$ cat src/rtl/lzc_pkg.sv
// Shared widths and helpers for the leading-zero counter.
// Lists the operand widths the tree supports and sizes the count.
package lzc_pkg;

  localparam int LZC_N_W = 4;
  localparam int LZC_W_LIST [LZC_N_W] = '{8, 16, 32, 64};

  function automatic bit lzc_width_ok(input int w);
    bit ok;
    ok = 1'b0;
    for (int i = 0; i < LZC_N_W; i++) begin
      if (LZC_W_LIST[i] == w) ok = 1'b1;
    end
    return ok;
  endfunction

  function automatic int lzc_cnt_w(input int w);
    return $clog2(w) + 1;
  endfunction

endpackage

$ cat src/rtl/lzc_merge.sv
// One node of the leading-zero tree: joins an upper and lower half.
// An all-zero upper half defers to the lower half's count with the MSB set.
module lzc_merge
  import lzc_pkg::*;
#(
  parameter int CW = 1
) (
  input  logic          lz,
  input  logic [CW-1:0] lc,
  input  logic          rz,
  input  logic [CW-1:0] rc,
  output logic          z,
  output logic [CW:0]   c
);

  assign z = lz & rz;
  assign c = lz ? {1'b1, rc} : {1'b0, lc};

endmodule

$ cat src/rtl/leading_zero_cnt.sv
// Leading-zero counter built as a binary tree of 2-bit leaves.
// Provides a combinational count, a zero flag and a registered count.
module leading_zero_cnt
  import lzc_pkg::*;
#(
  parameter int WI_SZ = 32,
  parameter int WO_SZ = lzc_cnt_w(WI_SZ)
) (
  input  logic             clk,
  input  logic             rst_n,
  input  logic [WI_SZ-1:0] in,
  output logic [WO_SZ-1:0] out,
  output logic [WO_SZ-1:0] out_q,
  output logic             zero
);

  localparam int LV = $clog2(WI_SZ);

  if (!lzc_width_ok(WI_SZ)) begin : g_bad_wi
    $fatal(1, "leading_zero_cnt: unsupported WI_SZ %0d", WI_SZ);
  end

  if (WO_SZ < lzc_cnt_w(WI_SZ)) begin : g_bad_wo
    $fatal(1, "leading_zero_cnt: WO_SZ %0d too small", WO_SZ);
  end

  // Node 0 of every level sits at the MSB end of the operand.
  genvar lv, n;
  for (lv = 0; lv < LV; lv++) begin : g_lvl
    localparam int NN = WI_SZ >> (lv + 1);
    logic [NN-1:0]      z;
    logic [NN-1:0][lv:0] c;

    if (lv == 0) begin : g_leaf
      for (n = 0; n < NN; n++) begin : g_n
        logic [1:0] p;
        assign p    = in[WI_SZ-1-2*n -: 2];
        assign z[n] = ~|p;
        assign c[n] = ~p[1];
      end
    end else begin : g_node
      for (n = 0; n < NN; n++) begin : g_n
        lzc_merge #(
          .CW(lv)
        ) u_merge (
          .lz(g_lvl[lv-1].z[2*n]),
          .lc(g_lvl[lv-1].c[2*n]),
          .rz(g_lvl[lv-1].z[2*n+1]),
          .rc(g_lvl[lv-1].c[2*n+1]),
          .z (z[n]),
          .c (c[n])
        );
      end
    end
  end

  logic          root_z;
  logic [LV-1:0] root_c;

  assign root_z = g_lvl[LV-1].z[0];
  assign root_c = g_lvl[LV-1].c[0];

  // All-zero input leaves the tree count saturated; replace it with WI_SZ.
  always_comb begin
    out           = '0;
    out[LV]       = root_z;
    out[LV-1:0]   = root_c & {LV{~root_z}};
  end

  assign zero = root_z;

  always_ff @(posedge clk or negedge rst_n) begin
    if (!rst_n) out_q <= '0;
    else        out_q <= out;
  end

endmodule

$ cat config.mk
export PLATFORM = asap7
export DESIGN_NAME = leading_zero_cnt
export DESIGN_NICKNAME = d
export VERILOG_FILES = /design/src/rtl/lzc_pkg.sv /design/src/rtl/lzc_merge.sv /design/src/rtl/leading_zero_cnt.sv
export SDC_FILE = /design/constraint.sdc
export NUM_CORES = 1
export LEC_CHECK = 0
export BUFFER_PORTS_ARGS = -buffer_cell BUFx3_ASAP7_75t_R
export CORE_MARGIN = 1.5
export CORE_UTILIZATION = 42
export CORNER = TC
export DETAILED_ROUTE_END_ITERATION = 8
export PLACE_DENSITY = 0.91
export SLEW_MARGIN = 20
export SYNTH_ARGS = -nofsm -noshare
export SYNTH_HDL_FRONTEND = slang
export SYNTH_SLANG_ARGS = --single-unit
$ cat constraint.sdc
# times in ps, capacitances in fF
create_clock -name clk -period 243 [get_ports clk]
set_input_delay 12.15 -clock clk [delete_from_list [all_inputs] [get_ports clk]]
set_output_delay 12.15 -clock clk [all_outputs]
set_load 5 [all_outputs]
# Yosys cells after proc, flatten, opt, wreduce, memory -nomap -nowiden
# Index checks and enable logic that the tools add are counted.
# word_totals
reg_bits	6
inputBits	34
out_inout_bits	13
elab_cells	81
# op_classes
n_mux	15
bitwise	33
reduce_logical	32
# ops
operator	count
$reduce_or A2 Y1	16
$not A1 Y1	17
$logic_not A1 Y1	16
$mux W2	8
$and A1 B1 Y1	15
$mux W3	4
$mux W4	2
$and A5 B5 Y5	1
$mux W5	1

# Longest topological paths before layout
# Gate-level depths: netlist of the first run.
# depth
depth_word	8
ltp_mapped	6
depth_no_buf	5

# Modules after synthesis
# A second synthesis of the first run with hierarchy kept.
# unflattened
hier_cells	149
hier_area_um2	13.559
# modules_own_cells
mod	instances	cells_each	area_each_um2	seq_area_each_um2
leading_zero_cnt	1	52	5.570	2.274
lzc_merge at g_lvl[1].g_node.g_n[0].u_merge ...	8	5	0.394	0.000
lzc_merge at g_lvl[2].g_node.g_n[0].u_merge ...	4	7	0.583	0.000
lzc_merge at g_lvl[3].g_node.g_n[0].u_merge ...	2	9	0.773	0.000
lzc_merge at g_lvl[4].g_node.g_n[0].u_merge	1	11	0.962	0.000

# Worst setup path after synthesis of the first run
# OpenSTA, ideal clock, no wires.
# synth_path
path_type	input to register
startpoint	input in[5]
endpoint	register out_q[1]
setup_ps	15.6
arrival_ps	214.3
required_time_ps	227.4
slack_ps	13.0
path_stages	5
path_buffers	0
cell_sequence	OR4x1 -> OR5x1 -> NOR3x2 -> NOR2x2 -> AO32x1
# synth_via
elab_chain_cells	8
elab_cells_between_ends	11
classes_between	mux: 3; bitwise: 6; reduce/logical: 2
# synth_lines
element	line	text
start: declaration	leading_zero_cnt.sv:11	input logic [WI_SZ-1:0] in,
$reduce_or A2 Y1 *	leading_zero_cnt.sv:38	assign z[n] = ~|p;
$logic_not A1 Y1 *	leading_zero_cnt.sv:38	
$and A1 B1 Y1 *	lzc_merge.sv:16	assign z = lz & rz;
$and A1 B1 Y1 (3 in a row)	lzc_merge.sv:16	
$not A1 Y1	leading_zero_cnt.sv:67	out[LV-1:0] = root_c & {LV{~root_z}};
$and A5 B5 Y5 *	leading_zero_cnt.sv:67	
via out[1]	leading_zero_cnt.sv:12	output logic [WO_SZ-1:0] out,
end signal: assignment	leading_zero_cnt.sv:74	else out_q <= out;
end: declaration	leading_zero_cnt.sv:13	output logic [WO_SZ-1:0] out_q,
# Mark *: on every way through the listed nets, which the timed path passes. The rest lies on a longest branch.

# Worst setup path in the final report of the first run
# layout_path
startpoint	input in[5]
endpoint	output out[1]
# layout_via
elab_chain_cells	8
elab_cells_between_ends	11
classes_between	mux: 3; bitwise: 6; reduce/logical: 2
# layout_lines
element	line
$reduce_or A2 Y1 *	leading_zero_cnt.sv:38
$logic_not A1 Y1 *	leading_zero_cnt.sv:38
$and A1 B1 Y1 *	lzc_merge.sv:16
$and A1 B1 Y1 (3 in a row)	lzc_merge.sv:16
$not A1 Y1	leading_zero_cnt.sv:67
$and A5 B5 Y5 *	leading_zero_cnt.sv:67
end: declaration	leading_zero_cnt.sv:12
# Every way passes the cells marked *; elsewhere a longest branch is shown, timed or not.

==> results.cfg, run 1 <==
[status]
status = finished clean

[sta]
layout_setup_ws_ps = 13.7
post-route-min-period_ps = 229
rsz0062_at_grt = no
setup_tns_ps = 0
relSlewSlack_pct = 86.4
hold_viol = 0
timing.final.crit_share_pct = 94.4
finalSetupViolCount = 0
fmax_mhz = 4360
slew_violations = 0
tightest_slew_ps = 43.5

[placement]
place_congestion = 0.508
io_buffers = 46
placedCellCount = 166
place_ws_ps = 5.29
hpwl_microns = 228
place_area_sq_um = 14.1

[global_route]
grt_pass1_vias = 956
track_usage_pct = 5.44
grt-ovfl-total = 0
grt_max_degree = 7
grt_pass1_wl_microns = 404

[finish]
final_area_sq_um = 14.5
drive_gt1_share_pct = 46.4
final_cells = 172
top_regs = out_q (6)
final_core_util_pct = 74.0
seqCellArea_sq_um = 2.27
largest_reg_flops = 6
fill_cells = 117
fin_nets = 176
diodes = 0
area_growth_pct = 66.7
multi_input_area_sq_um = 5.39
regMostFlops = out_q

[clock_tree]
ctsResizeCount = 0
clock-sinks = 6
cts_setup_buffers = 0
cts_tree = built
clkTransAtPathRegs_ps = 12
cts_buffer_depth = 2
clock_tree.root_cell = BUFx2
cts_inserted_buffers = 3
h-tree-depth = 1

[detailed_routing]
routed_via_density = 5.32
drc = 0
vias = 915
postRouteAntennaNets = 0
wire_per_inst_microns = 1.40
routed_wirelength_microns = 240
drt_iter0_drc = 9
drtPass1Iterations = 2

[power]
powerDensity_nw_per_um2 = 5250
power_frac_comb_pct = 46.1
vdd_drop_max_uv = 1910
p_leak_uw = 0.0122
p_seq_share_pct = 24.6
switching_share_pct = 34.4
p_int_uw = 50.0
switchingPower_uw = 26.2
clockPowerShare_pct = 29.2

[hold_path]
min_path_type = in2reg
whs_path_depth = 3
min_from = in[30]

[setup_path]
cp_max_fo = 3
cpPeakStageDelay_ps = 53
crit_path_cell_trace = BUFx3 -> OR4x1 -> OR5x1 -> NOR3x2 -> NOR2x2 -> AO32x1 -> BUFx3
path_common_cell = BUFx3
startpoint = in[5]
crit_buf_inv = 2
critical_path_cell_count = 7
crit_path_end_kind = output port
required_ps = 231
start_kind = input port
path_class = in2out
critical-path-top-delay-family = simple AND/OR/NAND/NOR gates
slowest_stage = OR5x1
arrival_ps = 217

[floorplanning]
io_pins = 47
die_w_microns = 7.55
die_area_sq_um = 57.0
die-height_microns = 7.55
core_sq_um = 19.6
row_count = 16
initial_utilization_pct = 44.4

[synthesis]
syn_avg_cell_area_sq_um = 0.107
syn_area_sq_um = 8.70
ys_seq_area_share_pct = 26.1
ys_types = 20
postSynthCellCount = 81
synth-seq-cells = 6
synth-warning-count = 1

[flow_run]
cap_violations = 0
what timing repair did:
item,in CTS,in global routing
hold buffers,2,1
endpoints found under the setup margin,0,1
endpoints found under the hold margin,6,1
worst min-delay path, cell delays in order:
cell,delay [ps]
BUFx3,14
NOR2x1,9
AO32x1,24
power by group through the flow:
stage / Clock [uW] / Sequential, uW / Combinational [uW]
floorplan: 0 / 19.1 / 14.0
global placement: 0 / 19.1 / 33.8
detailed placement: 0 / 19.1 / 34.5
CTS: 22.8 / 18.8 / 35.0
global route: 24.7 / 18.8 / 36.8
finish: 22.3 / 18.8 / 35.2
placed cells by master, fill, tap and decap left out, drive strengths merged:
cell type / synthesis / routed
AND4: 1 / 1
OR5: 1 / 1
BUF: 1 / 55
TIEHI: 1 / 6
OR2: 3 / 3
NAND2: 1 / 1
OA211: 2 / 2
AO32: 2 / 2
AO221: 2 / 2
AOI21: 6 / 6
OR4: 8 / 8
NOR3: 1 / 1
AO21: 9 / 9
OR3: 4 / 4
NOR2: 10 / 10
INV: 21 / 21
DFFASRHQN: 6 / 6
AND2: 2 / 2
final cells by class:
| class | count | area share, % |
|---|---|---|
| timing repair buffer | 52 | 31.1 |
| tap | 32 | 6.43 |
| clock buffer | 3 | 1.51 |
| multi-input combinational | 52 | 37.2 |
| inverter | 21 | 6.33 |
| tie | 6 | 1.81 |
| sequential | 6 | 15.7 |
metrics by stage:
step           total power (uW)  hold slack [ps]
2_1_floorplan              33.1            -9.01
3_3_place_gp               52.9             6.28
3_5_place_dp               53.6             6.51
4_1_cts                    76.6          0.00148
5_1_grt                    80.3             10.0
6_report                   76.2             11.2
cells in the mapped netlist:
cell type,instances,area share (%)
OA211x2,2,2.7
OR5x1,1,1.3
NOR2x1,9,9.0
OR3x1,4,4.0
AO21x1,9,9.0
OR4x1,7,8.2
INVx1,21,11
NAND2x1,1,1.0
AND2x2,2,2.0
OR2x2,3,3.0
NOR3x2,1,3.4
AOI21x1,6,8.0
BUFx2,1,0.84
AO221x1,2,3.4
NOR2x2,1,1.7
AND4x1,1,1.2
TIEHIx1,1,0.50
AO32x1,2,2.7
OR4x2,1,1.3
DFFASRHQNx1,6,26
final timing paths:
check,end,slack [ps]
max,out[1],14
max in group asynchronous,out_q[4],212
min in group asynchronous,out_q[0],16
min,out_q[1],11
cells by family (layout without fill, tap and decap cells):
| kind of cell | after synthesis | after routing | synth area share, % |
|---|---|---|---|
| AO/OA/AOI/OAI | 21 | 21 | 25.8 |
| flip-flops | 6 | 6 | 26.1 |
| other | 1 | 6 | 0.503 |
| buffers and inverters | 22 | 76 | 11.4 |
| AND/OR/NAND/NOR | 31 | 31 | 36.2 |
metal layers:
metal / track usage (%) / up-vias / wire (microns)
M3: 10.6 / 60 / 110
M2: 9.35 / 444 / 76
M4: 3.16 / 23 / 29
M7: 0 / - / 0
M5: 3.72 / 0 / 24
M1: - / 388 / -
M6: 0 / 0 / 0
Power figures use the tool's default switching activity.
==> run 2, diff against run 1 <==
--- a/config.mk
+++ b/config.mk
@@ -7,10 +7,10 @@
 export LEC_CHECK = 0
 export BUFFER_PORTS_ARGS = -buffer_cell BUFx3_ASAP7_75t_R
 export CORE_MARGIN = 1.5
-export CORE_UTILIZATION = 42
+export CORE_UTILIZATION = 45
 export CORNER = TC
 export DETAILED_ROUTE_END_ITERATION = 8
-export PLACE_DENSITY = 0.91
+export PLACE_DENSITY = 0.95
 export SLEW_MARGIN = 20
 export SYNTH_ARGS = -nofsm -noshare
 export SYNTH_HDL_FRONTEND = slang
==> constraint.sdc (replaced) <==
# times in ps, capacitances in fF
create_clock -name clk -period 295 [get_ports clk]
set_input_delay 14.75 -clock clk [delete_from_list [all_inputs] [get_ports clk]]
set_output_delay 14.75 -clock clk [all_outputs]
set_load 5 [all_outputs]
==> run 2 against run 1 <==
Critical path depth did not move. Via count fell by 1.4%. Critical endpoint unchanged. Clock power fell by 17%. Die area fell by 4.0%. Combinational power fell by 19%. Largest cell class unchanged.
==> results.cfg, run 2 (synthesized netlist as in run 1, its figures left out) <==
[floorplanning]
die-height_microns = 7.40
die_w_microns = 7.40
initial_utilization_pct = 49.1
io_pins = 47
row_count = 15
die_area_sq_um = 54.7
core_sq_um = 17.7

[clock_tree]
clkTransAtPathRegs_ps = 12
h-tree-depth = 1
cts-hold-fix-buffers = 2
clock-sinks = 6
cts_tree = built
cts_buffer_depth = 2
clock_tree.root_cell = BUFx2
ctsResizeCount = 0
cts_inserted_buffers = 3
cts_setup_buffers = 0

[power]
p_leak_uw = 0.0116
p_int_uw = 40.9
switching_share_pct = 34.6
p_seq_share_pct = 24.8
clockPowerShare_pct = 29.4
powerDensity_nw_per_um2 = 4430
vdd_drop_max_uv = 1520
power_frac_comb_pct = 45.8
switchingPower_uw = 21.6

[finish]
layout_common_cells = BUFx3, INVx1, NOR2x1, AO21x1, OR4x1
regMostFlops = out_q
largest_reg_flops = 6
area_growth_pct = 62.1
seqCellArea_sq_um = 2.27
diodes = 0
multi_input_area_sq_um = 5.39
layout_commonest_cell = BUFx3
top_regs = out_q (6)
fin_nets = 172
fill_cells = 106
drive_gt1_share_pct = 44.9

[global_route]
grt_max_degree = 7
grt-ovfl-total = 0
track_usage_pct = 5.88
grt_pass1_wl_microns = 395
grt_pass1_vias = 961

[detailed_routing]
wl_m2_microns = 73
drt_iter0_drc = 21
routed_wirelength_microns = 236
wl_m3_microns = 106
route.m4.wl_microns = 35
postRouteAntennaNets = 0
routed_via_density = 5.43
drtPass1Iterations = 3
vias = 902
top_layer_used = M5
drc = 0
wire_per_inst_microns = 1.42

[placement]
hpwl_microns = 230
io_buffers = 46
place_congestion = 0.526

[sta]
relSlewSlack_pct = 86.5
rsz0062_at_grt = no
post-route-min-period_ps = 254
fmax_mhz = 3930
setup_tns_ps = 0
finalSetupViolCount = 0
hold_ws_ps = 2.73
slew_violations = 0
timing.final.crit_share_pct = 86.2
hold_viol = 0
tightest_slew_ps = 43.4

[hold_path]
min_path_type = in2async

[setup_path]
start_kind = input port
crit_path_end_kind = output port
arrival_ps = 239
slowest_stage = OR5x1
cp_max_fo = 4
path_common_cell = BUFx3
crit_path_cell_trace = BUFx3 -> OR4x1 -> OR5x1 -> NOR3x2 -> NOR2x2 -> AO32x1 -> BUFx3
cpPeakStageDelay_ps = 63
path_class = in2out
required_ps = 280

[flow_run]
cap_violations = 0

[status]
status = finished clean
run 2: cell count changes in the layout (fill, tap and decap cells not counted):
cell / previous run / this run
BUFx2: 6 / 5
BUFx3: 49 / 46
run 2: power groups by stage:
stage	logic, uW	registers (uW)	clock network (uW)
3_5_place_dp	28.2	15.8	0
6_report	28.6	15.5	18.4
3_3_place_gp	27.7	15.7	0
2_1_floorplan	11.5	15.7	0
5_1_grt	30.0	15.5	19.3
4_1_cts	28.7	15.5	18.4
run 2: metal layers:
layer / track usage (%) / up-vias
M1: - / 380
M2: 9.33 / 433
M3: 12.0 / 65
M4: 4.14 / 24
M5: 3.48 / 0
M6: 0 / 0
M7: 0 / -
run 2: final timing paths:
path / start / depth (start not counted) / slack, ps / to
max: in[5] / 7 / 41 / out[1]
min: rst_n / 3 / 3 / out_q[3]
max in group asynchronous: rst_n / 3 / 277 / out_q[2]
min in group clk: in[30] / 3 / 14 / out_q[1]
run 2: final cells by class:
class / instances / area share [%]
clock buffer: 3 / 1.55
inverter: 21 / 6.51
multi-input combinational: 52 / 38.2
sequential: 6 / 16.1
tap: 30 / 6.20
tie: 6 / 1.86
timing repair buffer: 48 / 29.5
run 2: worst max-delay path: cells and delay by family:
family | cells | cell delay, ps
buffers and inverters | 2 | 42
AND/OR/NAND/NOR | 4 | 145
AO/OA/AOI/OAI | 1 | 36
run 2: stage by stage:
step / util (%) / total power, uW / instance area [sq um] / cells / worst slack [ps]
global route: 79.7 / 64.8 / 14.1 / 166 / 34.3
CTS: 79.7 / 62.6 / 14.1 / 166 / 42.2
detailed placement: 77.6 / 44.0 / 13.7 / 161 / 42.8
global placement: 77.6 / 43.4 / 13.7 / 161 / 45.6
finish: 79.7 / 62.5 / 14.1 / 166 / 40.8
floorplan: - / 27.2 / 8.92 / 86 / 62.4
==> run 3, diff against run 2 <==
--- a/config.mk
+++ b/config.mk
@@ -10,6 +10,7 @@
 export CORE_UTILIZATION = 45
 export CORNER = TC
 export DETAILED_ROUTE_END_ITERATION = 8
+export HOLD_SLACK_MARGIN = 6.0
 export PLACE_DENSITY = 0.95
 export SLEW_MARGIN = 20
 export SYNTH_ARGS = -nofsm -noshare
==> run 3 against run 2 <==
Non-clock buffer count rose by 1. Largest power group unchanged. Die area did not move. Core utilization is 0.41 points higher. First-iteration DRC count down 86%. Clock power barely moved.
==> results.cfg, run 3 (synthesized netlist as in run 1, its figures left out) <==
[floorplanning]
io_pins = 47
core_sq_um = 17.7
die_w_microns = 7.40
initial_utilization_pct = 49.1
row_count = 15
die_area_sq_um = 54.7
die-height_microns = 7.40

[detailed_routing]
drt_iter0_drc = 3
vias = 912
drtPass1Iterations = 3
routed_wirelength_microns = 239
routed_via_density = 5.46
drc = 0
wire_per_inst_microns = 1.43
postRouteAntennaNets = 0

[setup_path]
slowest_stage = OR5x1
crit_buf_inv = 2
path_class = in2out
crit_path_end_kind = output port
start_kind = input port
required_ps = 280
cpPeakStageDelay_ps = 63
crit_path_cell_trace = BUFx3 -> OR4x1 -> OR5x1 -> NOR3x2 -> NOR2x2 -> AO32x1 -> BUFx3
path_common_cell = BUFx3
cp_max_fo = 4
arrival_ps = 239
critical-path-top-delay-family = simple AND/OR/NAND/NOR gates

[sta]
slew_violations = 0
setup_tns_ps = 0
tightest_slew_ps = 43.4
rsz0062_at_grt = no
finalSetupViolCount = 0
hold_viol = 0
post-route-min-period_ps = 254
layout_setup_ws_ps = 40.8
fmax_mhz = 3930
relSlewSlack_pct = 86.5
timing.final.crit_share_pct = 86.2

[status]
status = finished clean

[placement]
place_ws_ps = 42.8
place_congestion = 0.526
place_area_sq_um = 13.7
io_buffers = 46
hpwl_microns = 230
placedCellCount = 161

[global_route]
grt-ovfl-total = 0
grt_pass1_wl_microns = 400
track_usage_pct = 5.97
grt_pass1_vias = 965
grt_max_degree = 7

[clock_tree]
h-tree-depth = 1
ctsResizeCount = 0
clock_tree.root_cell = BUFx2
cts_tree = built
cts-hold-fix-buffers = 3
clock-sinks = 6
cts_buffer_depth = 2
cts_setup_buffers = 0
clkTransAtPathRegs_ps = 12
cts_inserted_buffers = 3

[power]
p_int_uw = 41.0
p_leak_uw = 0.0116
switchingPower_uw = 21.7
total_power_uw = 62.7
switching_share_pct = 34.5
clockPowerShare_pct = 29.3
power_frac_comb_pct = 46.0
p_seq_share_pct = 24.7
powerDensity_nw_per_um2 = 4420
vdd_drop_max_uv = 1550

[hold_path]
whs_path_depth = 3
hold_path_end = out_q[1]
min_path_type = in2reg
min_from = in[30]

[finish]
fin_nets = 173
regMostFlops = out_q
drive_gt1_share_pct = 45.3
largest_reg_flops = 6
layout_commonest_cell = BUFx3
top_regs = out_q (6)
final_area_sq_um = 14.2
area_growth_pct = 63.0
diodes = 0
layout_common_cells = BUFx3, INVx1, NOR2x1, AO21x1, OR4x1
final_cells = 167

[flow_run]
cap_violations = 0
==> run 3: cell types whose count changed in the layout (fill, tap and decap cells not counted) <==
cell	change
BUFx2	+1
==> run 3: power by group through the flow <==
| stage | clock network (uW) | registers [uW] | logic [uW] |
|---|---|---|---|
| CTS | 18.4 | 15.5 | 28.9 |
| finish | 18.4 | 15.5 | 28.8 |
| global route | 19.3 | 15.5 | 30.2 |
| detailed placement | 0 | 15.8 | 28.2 |
| global placement | 0 | 15.7 | 27.7 |
| floorplan | 0 | 15.7 | 11.5 |
==> run 3: layout make-up <==
class	count	area, sq um
clock buffers	3	0.219
well taps	30	0.875
tie cells	6	0.262
repair buffers	49	4.24
inverters	21	0.919
fillers	105	3.53
flip-flops and latches	6	2.27
multi-input cells	52	5.39
==> run 3: worst max-delay path by stage <==
stage                     startpoint  endpoint  slack (ps)  depth (start not counted)
after floorplan                in[5]  out_q[1]          62                          5
after global placement         in[5]    out[1]          46                          7
after detailed placement       in[5]    out[1]          43                          7
after CTS                      in[5]    out[1]          42                          7
after global routing           in[5]    out[1]          34                          7
final                          in[5]    out[1]          41                          7
==> run 3: per-stage QoR <==
step           hold WS [ps]  util [%]
2_1_floorplan         -6.41         -
3_3_place_gp           8.91      77.6
3_5_place_dp           9.13      77.6
4_1_cts                13.2      80.1
5_1_grt                13.9      80.1
6_report               13.9      80.1
==> run 3: metal layers <==
| layer | wire length [microns] | track usage [%] | part of all wire [%] |
|---|---|---|---|
| M7 | 0 | 0 | 0 |
| M6 | 0 | 0 | 0 |
| M5 | 21 | 3.48 | 8.8 |
| M4 | 35 | 4.14 | 15 |
| M3 | 109 | 12.3 | 46 |
| M2 | 72 | 9.47 | 30 |
